This design was run with modified .lib files in place of the original ASAP7 PDK's. Gate delays, capacitances and power were changed (see the excerpt below), so these are not the results of the original ASAP7. The PDK's .lef, .gds and wire RC files are unchanged.

**src/rtl/regmap_access_arbiter_if.sv**
```systemverilog
// ---------------------------------------------------------------------------
// regmap_access_arbiter_if
// One requester's register-map access channel.
//   req   : request, held high until ack
//   wr    : access type, 1 = write, 0 = read
//   addr  : target cell address
//   wdata : write data
//   ack   : one-cycle completion pulse
//   err   : out-of-range address flag, valid with ack
//   rdata : read data, valid with ack and held until the next read completes
// Modports: master (requester side), slave (arbiter side).
// ---------------------------------------------------------------------------
interface regmap_access_arbiter_if #(
    parameter int ADDR_WIDTH = 8,
    parameter int DATA_WIDTH = 16
);
    logic                  req;
    logic                  wr;
    logic [ADDR_WIDTH-1:0] addr;
    logic [DATA_WIDTH-1:0] wdata;
    logic                  ack;
    logic                  err;
    logic [DATA_WIDTH-1:0] rdata;

    modport master (output req, wr, addr, wdata, input ack, err, rdata);
    modport slave  (input req, wr, addr, wdata, output ack, err, rdata);
endinterface

```
**src/rtl/regmap_access_arbiter.sv**
```systemverilog
// ---------------------------------------------------------------------------
// regmap_access_arbiter
// Shares the register-map cell array between master 0 (host) and master 1
// (sequencer). Requests are arbitrated round-robin and serialised; each
// access is decoded into a one-hot cell write enable or a read of the
// addressed cell's readback after RD_LAT cycles.
//   clk_i        : clock
//   rstb_i       : asynchronous active-low reset
//   m0, m1       : requester channels (slave modport)
//   cell_we_o    : one-hot registered write enable to the cells
//   cell_wdata_o : write data broadcast to all cells
//   cell_rdata_i : concatenated readback, cell k at [k*DATA_WIDTH +: DATA_WIDTH]
//   busy_o       : high while an access is in progress
// ---------------------------------------------------------------------------
module regmap_access_arbiter #(
    parameter int NUM_REGS   = 16,
    parameter int ADDR_WIDTH = 8,
    parameter int DATA_WIDTH = 16,
    parameter int RD_LAT     = 1
) (
    input  logic                           clk_i,
    input  logic                           rstb_i,
    regmap_access_arbiter_if.slave         m0,
    regmap_access_arbiter_if.slave         m1,
    output logic [NUM_REGS-1:0]            cell_we_o,
    output logic [DATA_WIDTH-1:0]          cell_wdata_o,
    input  logic [NUM_REGS*DATA_WIDTH-1:0] cell_rdata_i,
    output logic                           busy_o
);

    typedef enum logic [1:0] {IDLE = 2'd0, WR = 2'd1, RD = 2'd2, ACK = 2'd3} state_t;

    state_t                  state_r, state_nxt_s;
    logic                    gnt_r;          // granted master index
    logic                    last_grant_r;   // round-robin pointer
    logic                    wr_r;
    logic [ADDR_WIDTH-1:0]   addr_r;
    logic [3:0]              cnt_r;
    logic [NUM_REGS-1:0]     cell_we_r;
    logic [DATA_WIDTH-1:0]   cell_wdata_r;
    logic                    ack0_r, ack1_r, err0_r, err1_r, busy_r;
    logic [DATA_WIDTH-1:0]   rdata0_r, rdata1_r;

    logic                    grant_s, sel_s, sel_wr_s, done_s, in_range_s;
    logic [ADDR_WIDTH-1:0]   sel_addr_s;
    logic [DATA_WIDTH-1:0]   sel_wdata_s, rd_sel_s;
    logic [NUM_REGS-1:0]     we_dec_s;

    // Request selection: a lone request wins, contention goes to the master not served last.
    always_comb begin
        grant_s = m0.req | m1.req;
        if (m0.req && m1.req) begin
            sel_s = ~last_grant_r;
        end else if (m0.req) begin
            sel_s = 1'b0;
        end else begin
            sel_s = 1'b1;
        end
        if (sel_s) begin
            sel_wr_s    = m1.wr;
            sel_addr_s  = m1.addr;
            sel_wdata_s = m1.wdata;
        end else begin
            sel_wr_s    = m0.wr;
            sel_addr_s  = m0.addr;
            sel_wdata_s = m0.wdata;
        end
    end

    // Address decode: one-hot enable from the incoming address, readback mux from the latched one.
    always_comb begin
        we_dec_s   = '0;
        rd_sel_s   = '0;
        in_range_s = (32'(addr_r) < 32'(NUM_REGS));
        for (int k = 0; k < NUM_REGS; k++) begin
            we_dec_s[k] = (sel_addr_s == ADDR_WIDTH'(k));
            if (addr_r == ADDR_WIDTH'(k)) begin
                rd_sel_s = cell_rdata_i[k*DATA_WIDTH +: DATA_WIDTH];
            end else begin
                rd_sel_s = rd_sel_s;
            end
        end
    end

    // Next-state logic; done_s marks the cycle whose closing edge loads ack/err/rdata.
    always_comb begin
        state_nxt_s = state_r;
        done_s      = 1'b0;
        case (state_r)
            IDLE: begin
                if (grant_s) begin
                    state_nxt_s = sel_wr_s ? WR : RD;
                end else begin
                    state_nxt_s = IDLE;
                end
            end
            WR: begin
                state_nxt_s = ACK;
                done_s      = 1'b1;
            end
            RD: begin
                if (cnt_r == 4'(RD_LAT)) begin
                    state_nxt_s = ACK;
                    done_s      = 1'b1;
                end else begin
                    state_nxt_s = RD;
                end
            end
            ACK:     state_nxt_s = IDLE;
            default: state_nxt_s = IDLE;
        endcase
    end

    // State, latched request fields and all registered outputs.
    always_ff @(posedge clk_i or negedge rstb_i) begin
        if (!rstb_i) begin
            state_r      <= IDLE;
            gnt_r        <= 1'b0;
            last_grant_r <= 1'b1;
            wr_r         <= 1'b0;
            addr_r       <= '0;
            cnt_r        <= 4'd0;
            cell_we_r    <= '0;
            cell_wdata_r <= '0;
            ack0_r       <= 1'b0;
            ack1_r       <= 1'b0;
            err0_r       <= 1'b0;
            err1_r       <= 1'b0;
            rdata0_r     <= '0;
            rdata1_r     <= '0;
            busy_r       <= 1'b0;
        end else begin
            state_r   <= state_nxt_s;
            busy_r    <= (state_nxt_s != IDLE);
            cell_we_r <= '0;
            if (state_r == IDLE && grant_s) begin
                gnt_r        <= sel_s;
                last_grant_r <= sel_s;
                wr_r         <= sel_wr_s;
                addr_r       <= sel_addr_s;
                cnt_r        <= 4'd1;
                if (sel_wr_s) begin
                    // Out-of-range addresses decode to an all-zero enable.
                    cell_we_r    <= we_dec_s;
                    cell_wdata_r <= sel_wdata_s;
                end
            end else if (state_r == RD) begin
                cnt_r <= cnt_r + 4'd1;
            end
            ack0_r <= done_s & ~gnt_r;
            ack1_r <= done_s &  gnt_r;
            err0_r <= done_s & ~gnt_r & ~in_range_s;
            err1_r <= done_s &  gnt_r & ~in_range_s;
            if (done_s && !wr_r) begin
                if (gnt_r) begin
                    rdata1_r <= in_range_s ? rd_sel_s : '0;
                end else begin
                    rdata0_r <= in_range_s ? rd_sel_s : '0;
                end
            end
        end
    end

    assign m0.ack       = ack0_r;
    assign m0.err       = err0_r;
    assign m0.rdata     = rdata0_r;
    assign m1.ack       = ack1_r;
    assign m1.err       = err1_r;
    assign m1.rdata     = rdata1_r;
    assign cell_we_o    = cell_we_r;
    assign cell_wdata_o = cell_wdata_r;
    assign busy_o       = busy_r;

endmodule

```
**src/flat_wrapper.sv**
```systemverilog
// flat-port wrapper written by rule: the top's interface ports become plain ports
module regmap_access_arbiter_flat 
#(
    parameter int NUM_REGS   = 16,
    parameter int ADDR_WIDTH = 8,
    parameter int DATA_WIDTH = 16,
    parameter int RD_LAT     = 1
)
  (clk_i, rstb_i, cell_we_o, cell_wdata_o, cell_rdata_i, busy_o, m0_req, m0_wr, m0_addr, m0_wdata, m0_ack, m0_err, m0_rdata, m1_req, m1_wr, m1_addr, m1_wdata, m1_ack, m1_err, m1_rdata);
  regmap_access_arbiter_if #(.ADDR_WIDTH(ADDR_WIDTH), .DATA_WIDTH(DATA_WIDTH)) m0_i ();
  regmap_access_arbiter_if #(.ADDR_WIDTH(ADDR_WIDTH), .DATA_WIDTH(DATA_WIDTH)) m1_i ();
  input  logic clk_i;
  input  logic rstb_i;
  output logic [NUM_REGS-1:0] cell_we_o;
  output logic [DATA_WIDTH-1:0] cell_wdata_o;
  input  logic [NUM_REGS*DATA_WIDTH-1:0] cell_rdata_i;
  output logic busy_o;
  input wire logic [$bits(m0_i.req)-1:0] m0_req;
  input wire logic [$bits(m0_i.wr)-1:0] m0_wr;
  input wire logic [$bits(m0_i.addr)-1:0] m0_addr;
  input wire logic [$bits(m0_i.wdata)-1:0] m0_wdata;
  output wire logic [$bits(m0_i.ack)-1:0] m0_ack;
  output wire logic [$bits(m0_i.err)-1:0] m0_err;
  output wire logic [$bits(m0_i.rdata)-1:0] m0_rdata;
  input wire logic [$bits(m1_i.req)-1:0] m1_req;
  input wire logic [$bits(m1_i.wr)-1:0] m1_wr;
  input wire logic [$bits(m1_i.addr)-1:0] m1_addr;
  input wire logic [$bits(m1_i.wdata)-1:0] m1_wdata;
  output wire logic [$bits(m1_i.ack)-1:0] m1_ack;
  output wire logic [$bits(m1_i.err)-1:0] m1_err;
  output wire logic [$bits(m1_i.rdata)-1:0] m1_rdata;
  assign m0_i.req = m0_req;
  assign m0_i.wr = m0_wr;
  assign m0_i.addr = m0_addr;
  assign m0_i.wdata = m0_wdata;
  assign m0_ack = m0_i.ack;
  assign m0_err = m0_i.err;
  assign m0_rdata = m0_i.rdata;
  assign m1_i.req = m1_req;
  assign m1_i.wr = m1_wr;
  assign m1_i.addr = m1_addr;
  assign m1_i.wdata = m1_wdata;
  assign m1_ack = m1_i.ack;
  assign m1_err = m1_i.err;
  assign m1_rdata = m1_i.rdata;
  regmap_access_arbiter #(.NUM_REGS(NUM_REGS), .ADDR_WIDTH(ADDR_WIDTH), .DATA_WIDTH(DATA_WIDTH), .RD_LAT(RD_LAT)) u_core (.clk_i(clk_i), .rstb_i(rstb_i), .m0(m0_i), .m1(m1_i), .cell_we_o(cell_we_o), .cell_wdata_o(cell_wdata_o), .cell_rdata_i(cell_rdata_i), .busy_o(busy_o));
endmodule
```
**config.mk**
```make
export PLATFORM = asap7
export DESIGN_NAME = regmap_access_arbiter_flat
export DESIGN_NICKNAME = d
export VERILOG_FILES = /design/src/rtl/regmap_access_arbiter_if.sv /design/src/rtl/regmap_access_arbiter.sv /design/src/flat_wrapper.sv
export SDC_FILE = /design/constraint.sdc
export NUM_CORES = 1
export LEC_CHECK = 0
export ABC_AREA = 1
export BC_NLDM_LIB_FILES = /design/modified/asap7sc7p5t_AO_RVT_FF_nldm_211120.lib /design/modified/asap7sc7p5t_INVBUF_RVT_FF_nldm_220122.lib /design/modified/asap7sc7p5t_OA_RVT_FF_nldm_211120.lib /design/modified/asap7sc7p5t_SIMPLE_RVT_FF_nldm_211120.lib /design/modified/asap7sc7p5t_SEQ_RVT_FF_nldm_220123.lib
export BUFFER_PORTS_ARGS = -buffer_cell BUFx2_ASAP7_75t_R
export CORE_ASPECT_RATIO = 1.2
export CORE_MARGIN = 1
export CORE_UTILIZATION = 47
export CORNER = BC
export DETAILED_ROUTE_END_ITERATION = 7
export PLACE_DENSITY = 0.82
export SYNTH_ARGS = -nofsm -noshare
export SYNTH_HDL_FRONTEND = slang
export SYNTH_SLANG_ARGS = --single-unit
```
**constraint.sdc**
```tcl
# times in ps, capacitances in fF
create_clock -name clk_i -period 509 [get_ports clk_i]
set_input_delay 25.45 -clock clk_i [delete_from_list [all_inputs] [get_ports clk_i]]
set_output_delay 25.45 -clock clk_i [all_outputs]
set_load 1 [all_outputs]
```
**asap7_excerpts/config.mk**
```make
# Excerpt of asap7/config.mk
# The design's config.mk overrides what is set with ?=.
export DONT_USE_CELLS          = *x1p*_ASAP7* *xp*_ASAP7*
export DONT_USE_CELLS          += SDF* ICG*
export MIN_ROUTING_LAYER       ?= M2
export MIN_CLK_ROUTING_LAYER   ?= M4
export MAX_ROUTING_LAYER       ?= M7
```
**asap7_excerpts/tech.lef**
```lef
# Excerpt of asap7/lef/asap7_tech_1x_201209.lef
LAYER M1
  TYPE ROUTING ;
  DIRECTION VERTICAL ;
  PITCH 0.036 ;
  WIDTH 0.018 ;
END M1
LAYER M2
  TYPE ROUTING ;
  DIRECTION HORIZONTAL ;
  WIDTH 0.018 ;
  PITCH 0.045 0.036 ;
END M2
LAYER M3
  TYPE ROUTING ;
  DIRECTION VERTICAL ;
  PITCH 0.036 ;
  WIDTH 0.018 ;
END M3
LAYER M4
  TYPE ROUTING ;
  DIRECTION HORIZONTAL ;
  PITCH 0.048 ;
  WIDTH 0.024 ;
END M4
LAYER M5
  TYPE ROUTING ;
  DIRECTION VERTICAL ;
  PITCH 0.048 ;
  WIDTH 0.024 ;
END M5
LAYER M6
  TYPE ROUTING ;
  DIRECTION HORIZONTAL ;
  PITCH 0.064 ;
  WIDTH 0.032 ;
END M6
LAYER M7
  TYPE ROUTING ;
  DIRECTION VERTICAL ;
  PITCH 0.064 ;
  WIDTH 0.032 ;
  TYPE ROUTING ;
  DIRECTION VERTICAL ;
END M7
# Excerpt of asap7/lef/asap7sc7p5t_28_R_1x_220121a.lef
SITE asap7sc7p5t
  CLASS CORE ;
  SIZE 0.054 BY 0.270 ;
END asap7sc7p5t
```
**asap7_excerpts/setRC.tcl**
```tcl
# Excerpt of asap7/setRC.tcl
# Resistance in kohm and capacitance in fF, per um of wire. Final timing uses extracted values instead.
set_layer_rc -layer M2 -resistance 4.62311E-02 -capacitance 1.84542E-01
set_layer_rc -layer M3 -resistance 3.63251E-02 -capacitance 1.53955E-01
set_layer_rc -layer M4 -resistance 2.03083E-02 -capacitance 1.89434E-01
set_layer_rc -layer M5 -resistance 1.93005E-02 -capacitance 1.71593E-01
set_layer_rc -layer M6 -resistance 1.18619E-02 -capacitance 1.76146E-01
set_layer_rc -layer M7 -resistance 1.25311E-02 -capacitance 1.47030E-01
set_wire_rc -signal -resistance 3.23151E-02 -capacitance 1.73323E-01
set_wire_rc -clock -resistance 5.13971E-02 -capacitance 1.44549E-01
```
**asap7_excerpts/modified/cells.lib**
```liberty
/* Modified .lib (not the original ASAP7 values) */
/* Excerpt of the modified library that the flow read. Cells: for some kinds of gate, the type with
   the most total area after synthesis. Some cells of the worst setup path after synthesis are
   included. Delay tables are given for some arcs of that path, cut to the rows and columns near its
   slews and loads. The other tables are samples, cut to their first index points. All files have
   the units and conditions of the first. Everything else is left out. */
/* /design/modified/asap7sc7p5t_AO_RVT_FF_nldm_211120.lib (modified) */
library (asap7sc7p5t_AO_RVT_FF_nldm_211120) {
  delay_model : table_lookup;
  capacitive_load_unit (1,ff);
  leakage_power_unit : "1pW";
  time_unit : "1ps";
  voltage_unit : "1V";
  nom_voltage : 0.77;
  lu_table_template (delay_template_7x7_x1) {
    variable_1 : input_net_transition;
    variable_2 : total_output_net_capacitance;
  }
  cell (AOI21x1_ASAP7_75t_R) {
    area : 0.11664;
    leakage_power () {
      value : 59.7865;
    }
    pin (Y) {
      direction : output;
      function : "(!A1 * !B) + (!A2 * !B)";
      timing () {
        related_pin : "A2";
        timing_sense : negative_unate;
        timing_type : combinational;
        cell_fall (delay_template_7x7_x1) {
          index_1 ("5, 10, 20");
          index_2 ("0.72, 1.44");
          values ( \
            "5.13676, 6.40715", \
            "5.88976, 7.23567", \
            "7.01845, 8.53987" \
          );
        }
      }
    }
    pin (A1) {
      direction : input;
      capacitance : 1.68611;
    }
    pin (A2) {
      direction : input;
      capacitance : 1.48209;
    }
    pin (B) {
      direction : input;
      capacitance : 1.6886;
    }
  }
}
/* /design/modified/asap7sc7p5t_INVBUF_RVT_FF_nldm_220122.lib (modified) */
library (asap7sc7p5t_INVBUF_RVT_FF_nldm_211120) {
  lu_table_template (delay_template_7x7_x1) {
    variable_1 : input_net_transition;
    variable_2 : total_output_net_capacitance;
  }
  power_lut_template (power_template_7x7_x1) {
    variable_1 : input_transition_time;
    variable_2 : total_output_net_capacitance;
  }
  cell (BUFx12f_ASAP7_75t_R) {
    area : 0.26244;
    pin (Y) {
      direction : output;
      function : "A";
      timing () {
        related_pin : "A";
        timing_sense : positive_unate;
        timing_type : combinational;
        cell_fall (delay_template_7x7_x1) {
          index_1 ("5, 10, 20");
          index_2 ("5.76, 11.52");
          values ( \
            "13.7222, 15.6788", \
            "15.5174, 17.4754", \
            "18.8885, 20.8616" \
          );
        }
      }
    }
    pin (A) {
      direction : input;
      capacitance : 2.49768;
    }
  }
  cell (BUFx3_ASAP7_75t_R) {
    area : 0.08748;
    leakage_power () {
      value : 80.8883;
    }
    pin (Y) {
      direction : output;
      function : "A";
    }
    pin (A) {
      direction : input;
      capacitance : 0.665772;
    }
  }
  cell (INVx1_ASAP7_75t_R) {
    area : 0.04374;
    leakage_power () {
      value : 25.7668;
    }
    pin (Y) {
      direction : output;
      function : "!A";
      internal_power () {
        related_pin : "A";
        rise_power (power_template_7x7_x1) {
          index_1 ("5, 10");
          index_2 ("0.72, 1.44");
          values ( \
            "0.181092, 0.186508", \
            "0.174361, 0.17762" \
          );
        }
      }
    }
    pin (A) {
      direction : input;
      capacitance : 0.717902;
    }
  }
  cell (INVx4_ASAP7_75t_R) {
    area : 0.08748;
    pin (Y) {
      direction : output;
      function : "!A";
      timing () {
        related_pin : "A";
        timing_sense : negative_unate;
        timing_type : combinational;
        cell_rise (delay_template_7x7_x1) {
          index_1 ("40, 80, 160");
          index_2 ("2.88, 5.76");
          values ( \
            "11.4208, 15.4922", \
            "15.3074, 20.8678", \
            "21.092, 28.3539" \
          );
        }
      }
    }
    pin (A) {
      direction : input;
      capacitance : 2.72297;
    }
  }
}
/* /design/modified/asap7sc7p5t_OA_RVT_FF_nldm_211120.lib (modified) */
library (asap7sc7p5t_OA_RVT_FF_nldm_211120) {
  lu_table_template (delay_template_7x7_x1) {
    variable_1 : input_net_transition;
    variable_2 : total_output_net_capacitance;
  }
  cell (OA211x2_ASAP7_75t_R) {
    area : 0.11664;
    leakage_power () {
      value : 63.7246;
    }
    pin (Y) {
      direction : output;
      function : "(A1 * B * C) + (A2 * B * C)";
      timing () {
        related_pin : "A1";
        timing_sense : positive_unate;
        timing_type : combinational;
        cell_rise (delay_template_7x7_x1) {
          index_1 ("5, 10, 20");
          index_2 ("1.44, 2.88, 5.76");
          values ( \
            "20.9077, 24.023, 29.1682", \
            "22.441, 25.4529, 30.6229", \
            "25.3931, 28.4781, 33.6286" \
          );
        }
      }
    }
    pin (A1) {
      direction : input;
      capacitance : 0.557401;
    }
    pin (A2) {
      direction : input;
      capacitance : 0.587532;
    }
    pin (B) {
      direction : input;
      capacitance : 0.450128;
    }
    pin (C) {
      direction : input;
      capacitance : 0.460679;
    }
  }
}
/* /design/modified/asap7sc7p5t_SIMPLE_RVT_FF_nldm_211120.lib (modified) */
library (asap7sc7p5t_SIMPLE_RVT_FF_nldm_250407) {
  lu_table_template (delay_template_7x7) {
    variable_1 : input_net_transition;
    variable_2 : total_output_net_capacitance;
  }
  power_lut_template (power_template_7x7) {
    variable_1 : input_transition_time;
    variable_2 : total_output_net_capacitance;
  }
  cell (AND2x2_ASAP7_75t_R) {
    area : 0.08748;
    cell_leakage_power : 108.754;
    leakage_power () {
      value : 108.754;
    }
    pin (Y) {
      direction : output;
      function : "(A * B)";
      internal_power () {
        related_pin : "B";
        rise_power (power_template_7x7) {
          index_1 ("5, 10");
          index_2 ("1.44, 2.88, 5.76");
          values ( \
            "0.571699, 0.59079, 0.609166", \
            "0.563055, 0.579742, 0.599977" \
          );
        }
      }
    }
    pin (A) {
      direction : input;
      capacitance : 0.650356;
    }
    pin (B) {
      direction : input;
      capacitance : 0.663563;
    }
  }
  cell (AND5x1_ASAP7_75t_R) {
    area : 0.11664;
    pin (Y) {
      direction : output;
      function : "(A * B * C * D * E)";
      timing () {
        related_pin : "B";
        timing_sense : positive_unate;
        timing_type : combinational;
        cell_rise (delay_template_7x7) {
          index_1 ("5, 10");
          index_2 ("5.76, 11.52");
          values ( \
            "27.9463, 38.9436", \
            "28.6208, 39.6063" \
          );
        }
      }
    }
    pin (A) {
      direction : input;
      capacitance : 0.650648;
    }
    pin (B) {
      direction : input;
      capacitance : 0.599195;
    }
    pin (C) {
      direction : input;
      capacitance : 0.59757;
    }
    pin (D) {
      direction : input;
      capacitance : 0.5972;
    }
    pin (E) {
      direction : input;
      capacitance : 0.644466;
    }
  }
  cell (NAND2x1_ASAP7_75t_R) {
    area : 0.08748;
    cell_leakage_power : 64.9903;
    leakage_power () {
      value : 64.9903;
    }
    pin (Y) {
      direction : output;
      function : "(!A) + (!B)";
      timing () {
        related_pin : "A";
        timing_sense : negative_unate;
        timing_type : combinational;
        cell_rise (delay_template_7x7) {
          index_1 ("5, 10");
          index_2 ("0.72, 1.44, 2.88");
          values ( \
            "8.06514, 10.1475, 14.1953", \
            "9.76974, 11.8645, 15.9399" \
          );
        }
      }
    }
    pin (A) {
      direction : input;
      capacitance : 1.56452;
    }
    pin (B) {
      direction : input;
      capacitance : 1.5668;
    }
  }
  cell (NOR2x1_ASAP7_75t_R) {
    area : 0.08748;
    cell_leakage_power : 28.8999;
    leakage_power () {
      value : 28.8999;
    }
    pin (Y) {
      direction : output;
      function : "(!A * !B)";
    }
    pin (A) {
      direction : input;
      capacitance : 1.05676;
    }
    pin (B) {
      direction : input;
      capacitance : 1.07106;
    }
  }
  cell (NOR3x1_ASAP7_75t_R) {
    area : 0.16038;
    pin (Y) {
      direction : output;
      function : "(!A * !B * !C)";
      timing () {
        related_pin : "B";
        timing_sense : negative_unate;
        timing_type : combinational;
        cell_rise (delay_template_7x7) {
          index_1 ("5, 10, 20");
          index_2 ("0.72, 1.44");
          values ( \
            "7.45304, 9.21402", \
            "8.59084, 10.3818", \
            "10.0369, 12.1741" \
          );
        }
      }
    }
    pin (A) {
      direction : input;
      capacitance : 1.39217;
    }
    pin (B) {
      direction : input;
      capacitance : 1.3546;
    }
    pin (C) {
      direction : input;
      capacitance : 1.31648;
    }
  }
  cell (OR2x2_ASAP7_75t_R) {
    area : 0.08748;
    cell_leakage_power : 113.207;
    leakage_power () {
      value : 113.207;
    }
    pin (Y) {
      direction : output;
      function : "(A) + (B)";
      timing () {
        related_pin : "A";
        timing_sense : positive_unate;
        timing_type : combinational;
        cell_rise (delay_template_7x7) {
          index_1 ("5, 10");
          index_2 ("1.44, 2.88, 5.76");
          values ( \
            "13.141, 15.3079, 19.1278", \
            "14.5768, 16.7381, 20.5651" \
          );
        }
      }
    }
    pin (A) {
      direction : input;
      capacitance : 0.602825;
    }
    pin (B) {
      direction : input;
      capacitance : 0.600644;
    }
  }
  cell (TIEHIx1_ASAP7_75t_R) {
    area : 0.04374;
    cell_leakage_power : 1.02052;
    leakage_power () {
      value : 1.02052;
    }
    pin (H) {
      direction : output;
      function : "1";
    }
  }
  cell (XOR2x2_ASAP7_75t_R) {
    area : 0.16038;
    cell_leakage_power : 170.338;
    leakage_power () {
      value : 170.338;
    }
    pin (Y) {
      direction : output;
      function : "(A * !B) + (!A * B)";
      timing () {
        related_pin : "A";
        timing_sense : non_unate;
        timing_type : combinational;
        cell_rise (delay_template_7x7) {
          index_1 ("5, 10, 20");
          index_2 ("1.44, 2.88, 5.76");
          values ( \
            "21.5932, 24.0099, 28.1238", \
            "22.9649, 25.3854, 29.4984", \
            "25.3503, 27.7729, 31.8885" \
          );
        }
      }
    }
    pin (A) {
      direction : input;
      capacitance : 1.18503;
    }
    pin (B) {
      direction : input;
      capacitance : 1.28727;
    }
  }
}
/* /design/modified/asap7sc7p5t_SEQ_RVT_FF_nldm_220123.lib (modified) */
library (asap7sc7p5t_SEQ_RVT_FF_nldm_220123) {
  lu_table_template (delay_template_7x7) {
    variable_1 : input_net_transition;
    variable_2 : total_output_net_capacitance;
  }
  power_lut_template (passive_power_template_7x1) {
    variable_1 : input_transition_time;
  }
  cell (DFFASRHQNx1_ASAP7_75t_R) {
    area : 0.37908;
    leakage_power () {
      value : 144.91;
    }
    pin (QN) {
      direction : output;
      function : "IQN";
      timing () {
        related_pin : "CLK";
        timing_sense : non_unate;
        timing_type : rising_edge;
        cell_fall (delay_template_7x7) {
          index_1 ("5, 10, 20");
          index_2 ("5.76, 11.52");
          values ( \
            "61.465, 78.399", \
            "63.1381, 80.0715", \
            "66.1957, 83.1261" \
          );
        }
      }
    }
    pin (CLK) {
      direction : input;
      capacitance : 0.679255;
      internal_power () {
        when : "(!D * !RESETN * !SETN * !QN)";
        rise_power (passive_power_template_7x1) {
          index_1 ("5, 10, 20");
          values ( \
            "0.351225, 0.346143, 0.341221" \
          );
        }
      }
    }
    pin (D) {
      direction : input;
      capacitance : 0.841629;
    }
    pin (RESETN) {
      direction : input;
      capacitance : 1.08393;
    }
    pin (SETN) {
      direction : input;
      capacitance : 1.57202;
    }
    ff (IQN,IQNN) {
      clear : "!SETN";
      clocked_on : "CLK";
      next_state : "!D";
      preset : "!RESETN";
    }
  }
}
```
# results with the modified .lib
# --- Cells and area after synthesis, for the excerpt's cell types ---
synth_cell_usage:
  columns: ["cell_type", "n", "total_area_um2"]
  rows:
  - ["DFFASRHQNx1", 86, 32.601]
  - ["AND2x2", 159, 13.909]
  - ["INVx1", 193, 8.442]
  - ["NOR2x1", 72, 6.299]
  - ["NOR3x1", 30, 4.811]
  - ["AOI21x1", 39, 4.549]
  - ["BUFx3", 21, 1.837]
  - ["AND5x1", 13, 1.516]
  - ["NAND2x1", 16, 1.400]
  - ["BUFx12f", 3, 0.787]
  - ["XOR2x2", 2, 0.321]
  - ["INVx4", 2, 0.175]
  - ["OA211x2", 1, 0.117]
  - ["OR2x2", 1, 0.087]
  - ["TIEHIx1", 1, 0.044]
  - ["types not in the excerpt (18)", 272, 27.644]
  - ["all cells", 911, 104.539]

# --- Worst setup path after synthesis, arc by arc ---
# OpenSTA, ideal clock, no wires.
synth_path_start:
  path_type: "register to register"
  launch_clk_at_ps: 0.0
synth_arcs:
  columns: ["cell_type", "arc", "edges", "input_slew_ps", "output_load_fF", "arc_delay_ps"]
  rows:
  - ["DFFASRHQNx1", "CLK to QN", "rise to fall", 0.0, 7.09, 63.7]
  - ["INVx4", "A to Y", "fall to rise", 50.7, 3.46, 13.4]
  - ["NOR2x2", "B to Y", "rise to fall", 16.3, 7.50, 15.2]
  - ["AND2x4", "A to Y", "fall to fall", 21.5, 7.00, 15.7]
  - ["BUFx12f", "A to Y", "fall to fall", 8.5, 7.52, 15.6]
  - ["AND3x1", "A to Y", "fall to fall", 8.2, 1.35, 9.0]
  - ["NOR3x1", "B to Y", "fall to rise", 6.4, 0.60, 7.5]
  - ["AND5x1", "B to Y", "rise to rise", 9.0, 0.75, 18.9]
  - ["AND4x1", "A to Y", "rise to rise", 8.6, 0.75, 13.8]
  - ["AND4x1", "A to Y", "rise to rise", 7.3, 2.96, 19.0]
  - ["AOI21x1", "A2 to Y", "rise to fall", 16.2, 0.84, 6.8]
synth_path_end:
  t_arrival_ps: 198.5
  required_ps: 501.6
  path_slack_ps: 303.0

# results with the modified .lib
==> impl_metrics.json <==
{
  "die_w_um": 15.6,
  "clockBufferDepth": 2,
  "ant_nets": 0,
  "drc": 0,
  "worstPathArrival_ps": 376,
  "ys_types": 33,
  "ys_seq_area_share_pct": 31.2,
  "path_max_fanout": 107,
  "period_share_pct": 65.3,
  "clkSlewWorstSetupHoldPaths_ps": 28,
  "drtIter0Drc": 247,
  "status": "finished, final reports clean",
  "max_slew_margin_pct": 29.0,
  "gp_congestion": 0.604,
  "first_pass_iters": 4,
  "post-synth-top-count-cell": "INVx1",
  "clock_latency_ps": 59,
  "grt_max_degree": 108,
  "postCtsSetupRepairBufs": 0,
  "grt_pass1_vias": 9698,
  "syn_avg_cell_area_um2": 0.115,
  "min_from": "cell_rdata_i[194]",
  "synth.largest_area_cell": "DFFASRHQNx1",
  "drive_above_1_share_pct": 48.1,
  "cp_slowest_stage_delay_ps": 79,
  "die_h_um": 18.3,
  "crit_type": "reg2reg",
  "finalSetupTns_ps": 0,
  "path_delay_family": "simple AND/OR/NAND/NOR gates",
  "final_hold_viol_count": 0,
  "cp-start-kind": "register",
  "cts_sinks": 86,
  "area_delta_synth_final_pct": 37.9,
  "vias": 10200,
  "synth-seq-cells": 86,
  "cts_tree": "done",
  "skew_ps": 6.06,
  "coreArea_um2": 220,
  "crit_top_cell": "BUFx2",
  "synth_area_leaders": "DFFASRHQNx1 31%, AND2x2 13%, INVx1 8.1%",
  "rows": 60,
  "dp_hpwl_um": 2580,
  "critPathCaptureType": "register",
  "synth-async-reset-ratio_pct": 100,
  "hold_path_class": "in2reg",
  "min_period_ps": 332,
  "via_per_inst": 6.54,
  "drv_cap": 0,
  "antennaDiodeCount": 0,
  "leakage_nw": 73.4,
  "final_nets": 1751,
  "finalSetupViolations": 0,
  "slowest_stage": "AND3x1",
  "cts_hold_buf": 97,
  "crit_path_start": "u_core.addr_r[6]",
  "htreeDepth": 3,
  "root_buffer": "BUFx4",
  "ys_top_cells_by_count": "193 x INVx1, 159 x AND2x2, 86 x DFFASRHQNx1",
  "synth_warnings": 1,
  "synth_ff_type": "DFFASRHQNx1",
  "crit_buf_inv": 2,
  "cp_cell_sequence": "AND2x2, AND2x4, AND3x1, AOI22x1, BUFx2, AND4x1, BUFx2, AOI21x1",
  "die_area_um2": 286,
  "clock.fmax_ghz": 3.01,
  "wirelength_um": 3360,
  "tightest_slew_ps": 227,
  "cts_buffers": 9,
  "num-fill-cells": 1113,
  "synth_top_cell_area_share_pct": 31.2,
  "syn_area_um2": 105,
  "grt_pass1_wl_um": 5010,
  "final_util_pct": 65.7,
  "power_density_nw_per_um2": 9760,
  "r2r-start": "u_core.addr_r[6]",
  "power_mw": 1.41,
  "start_util_pct": 47.6,
  "wl_per_cell_um": 2.15,
  "synthCells": 911,
  "numPortBuffers": 378,
  "worstPathRequired_ps": 553,
  "vdd_ir_drop_max_v": 0.00388,
  "drv_slew": 0,
  "grt_usage_pct": 13.8,
  "rsz0062_at_grt": "no",
  "io_pins": 379,
  "cts.repair.resized": 0,
  "overflow": 0
}
sequential cells by signal (all words and copies together), names as in the netlist, 2 cells and up:
signal               cells
u_core.state_r           2
u_core.addr_r            8
u_core.cell_we_o        16
u_core.cnt_r             4
u_core.m1.rdata         16
u_core.cell_wdata_o     16
u_core.m0.rdata         16
worst min-delay path, cell delays in order:
cell and delay, ps:
BUFx2 13, NAND2x1 10, AND4x1 21, AOI21x1 7
report_power, final:
group / internal [mW] / switching (mW) / leakage [nW]
combinational: 0.301 / 0.464 / 65.1
sequential: 0.408 / 0.0669 / 7.45
clock: 0.0470 / 0.120 / 0.858
total: 0.756 / 0.651 / 73.4
stage by stage:
step                      setup WS, ps  instances  hold WS (ps)  cell area [um2]
after floorplan                    303        996         -2.66              108
after global placement             242       1441          44.3              134
after detailed placement           240       1442          44.9              134
after CTS                          230       1555       0.00475              143
after global routing               184       1566         0.304              144
final                              177       1566          3.55              144
final cells by class:
cell class	instances	area, um2	share of cell area [%]
clock inverters	7	1.30	0.900
inverters	198	8.79	6.10
multi-input cells	572	57.2	39.7
flip-flops and latches	86	32.6	22.6
repair buffers	488	36.1	25.0
well taps	120	3.50	2.43
tie cells	86	3.76	2.61
clock buffers	9	0.919	0.637
final timing paths:
kind / endpoint / slack (ps) / cells after the start
worst max-delay path: u_core.m1.rdata[11] / 177 / 8
worst min-delay path: u_core.m0.rdata[2] / 4 / 4
worst max register to register: u_core.m1.rdata[11] / 177 / 8
worst min register to register: u_core.addr_r[5] / 48 / 2
max in group asynchronous: u_core.m1.rdata[1] / 377 / 3
min in group asynchronous: u_core.cell_we_o[1] / 11 / 2
logic make-up after synthesis:
| logic type | after synthesis | share of synthesized area (%) |
|---|---|---|
| flip-flops | 86 | 31.2 |
| XOR/XNOR | 2 | 0.307 |
| buffers and inverters | 252 | 14.0 |
| other | 1 | 0.0418 |
| AO/OA/AOI/OAI | 113 | 11.8 |
| AND/OR/NAND/NOR | 457 | 42.6 |
layout by cell type, fill, tap and decap left out, types with 7 or more instances in the layout:
| cell | synthesis | final |
|---|---|---|
| AOI21x1 | 39 | 39 |
| DFFASRHQNx1 | 86 | 86 |
| TIEHIx1 | 1 | 86 |
| NAND2x1 | 16 | 16 |
| AND4x1 | 74 | 74 |
| AOI22x1 | 16 | 16 |
| AND5x1 | 13 | 13 |
| AO21x1 | 50 | 50 |
| AND4x2 | 7 | 7 |
| INVx1 | 193 | 193 |
| NOR3x1 | 30 | 30 |
| NOR2x1 | 72 | 72 |
| AND2x2 | 159 | 159 |
| AND2x4 | 7 | 7 |
| BUFx4 | 0 | 9 |
| AND3x1 | 69 | 69 |
| BUFx2 | 12 | 484 |
routing by layer:
metal / routed length (um) / track usage (%)
M2: 1010 / 28.1
M7: 0 / 0
M4: 519 / 6.30
M3: 1520 / 26.3
M6: 0 / 0
M5: 315 / 7.78
Power figures use the tool's default switching activity.
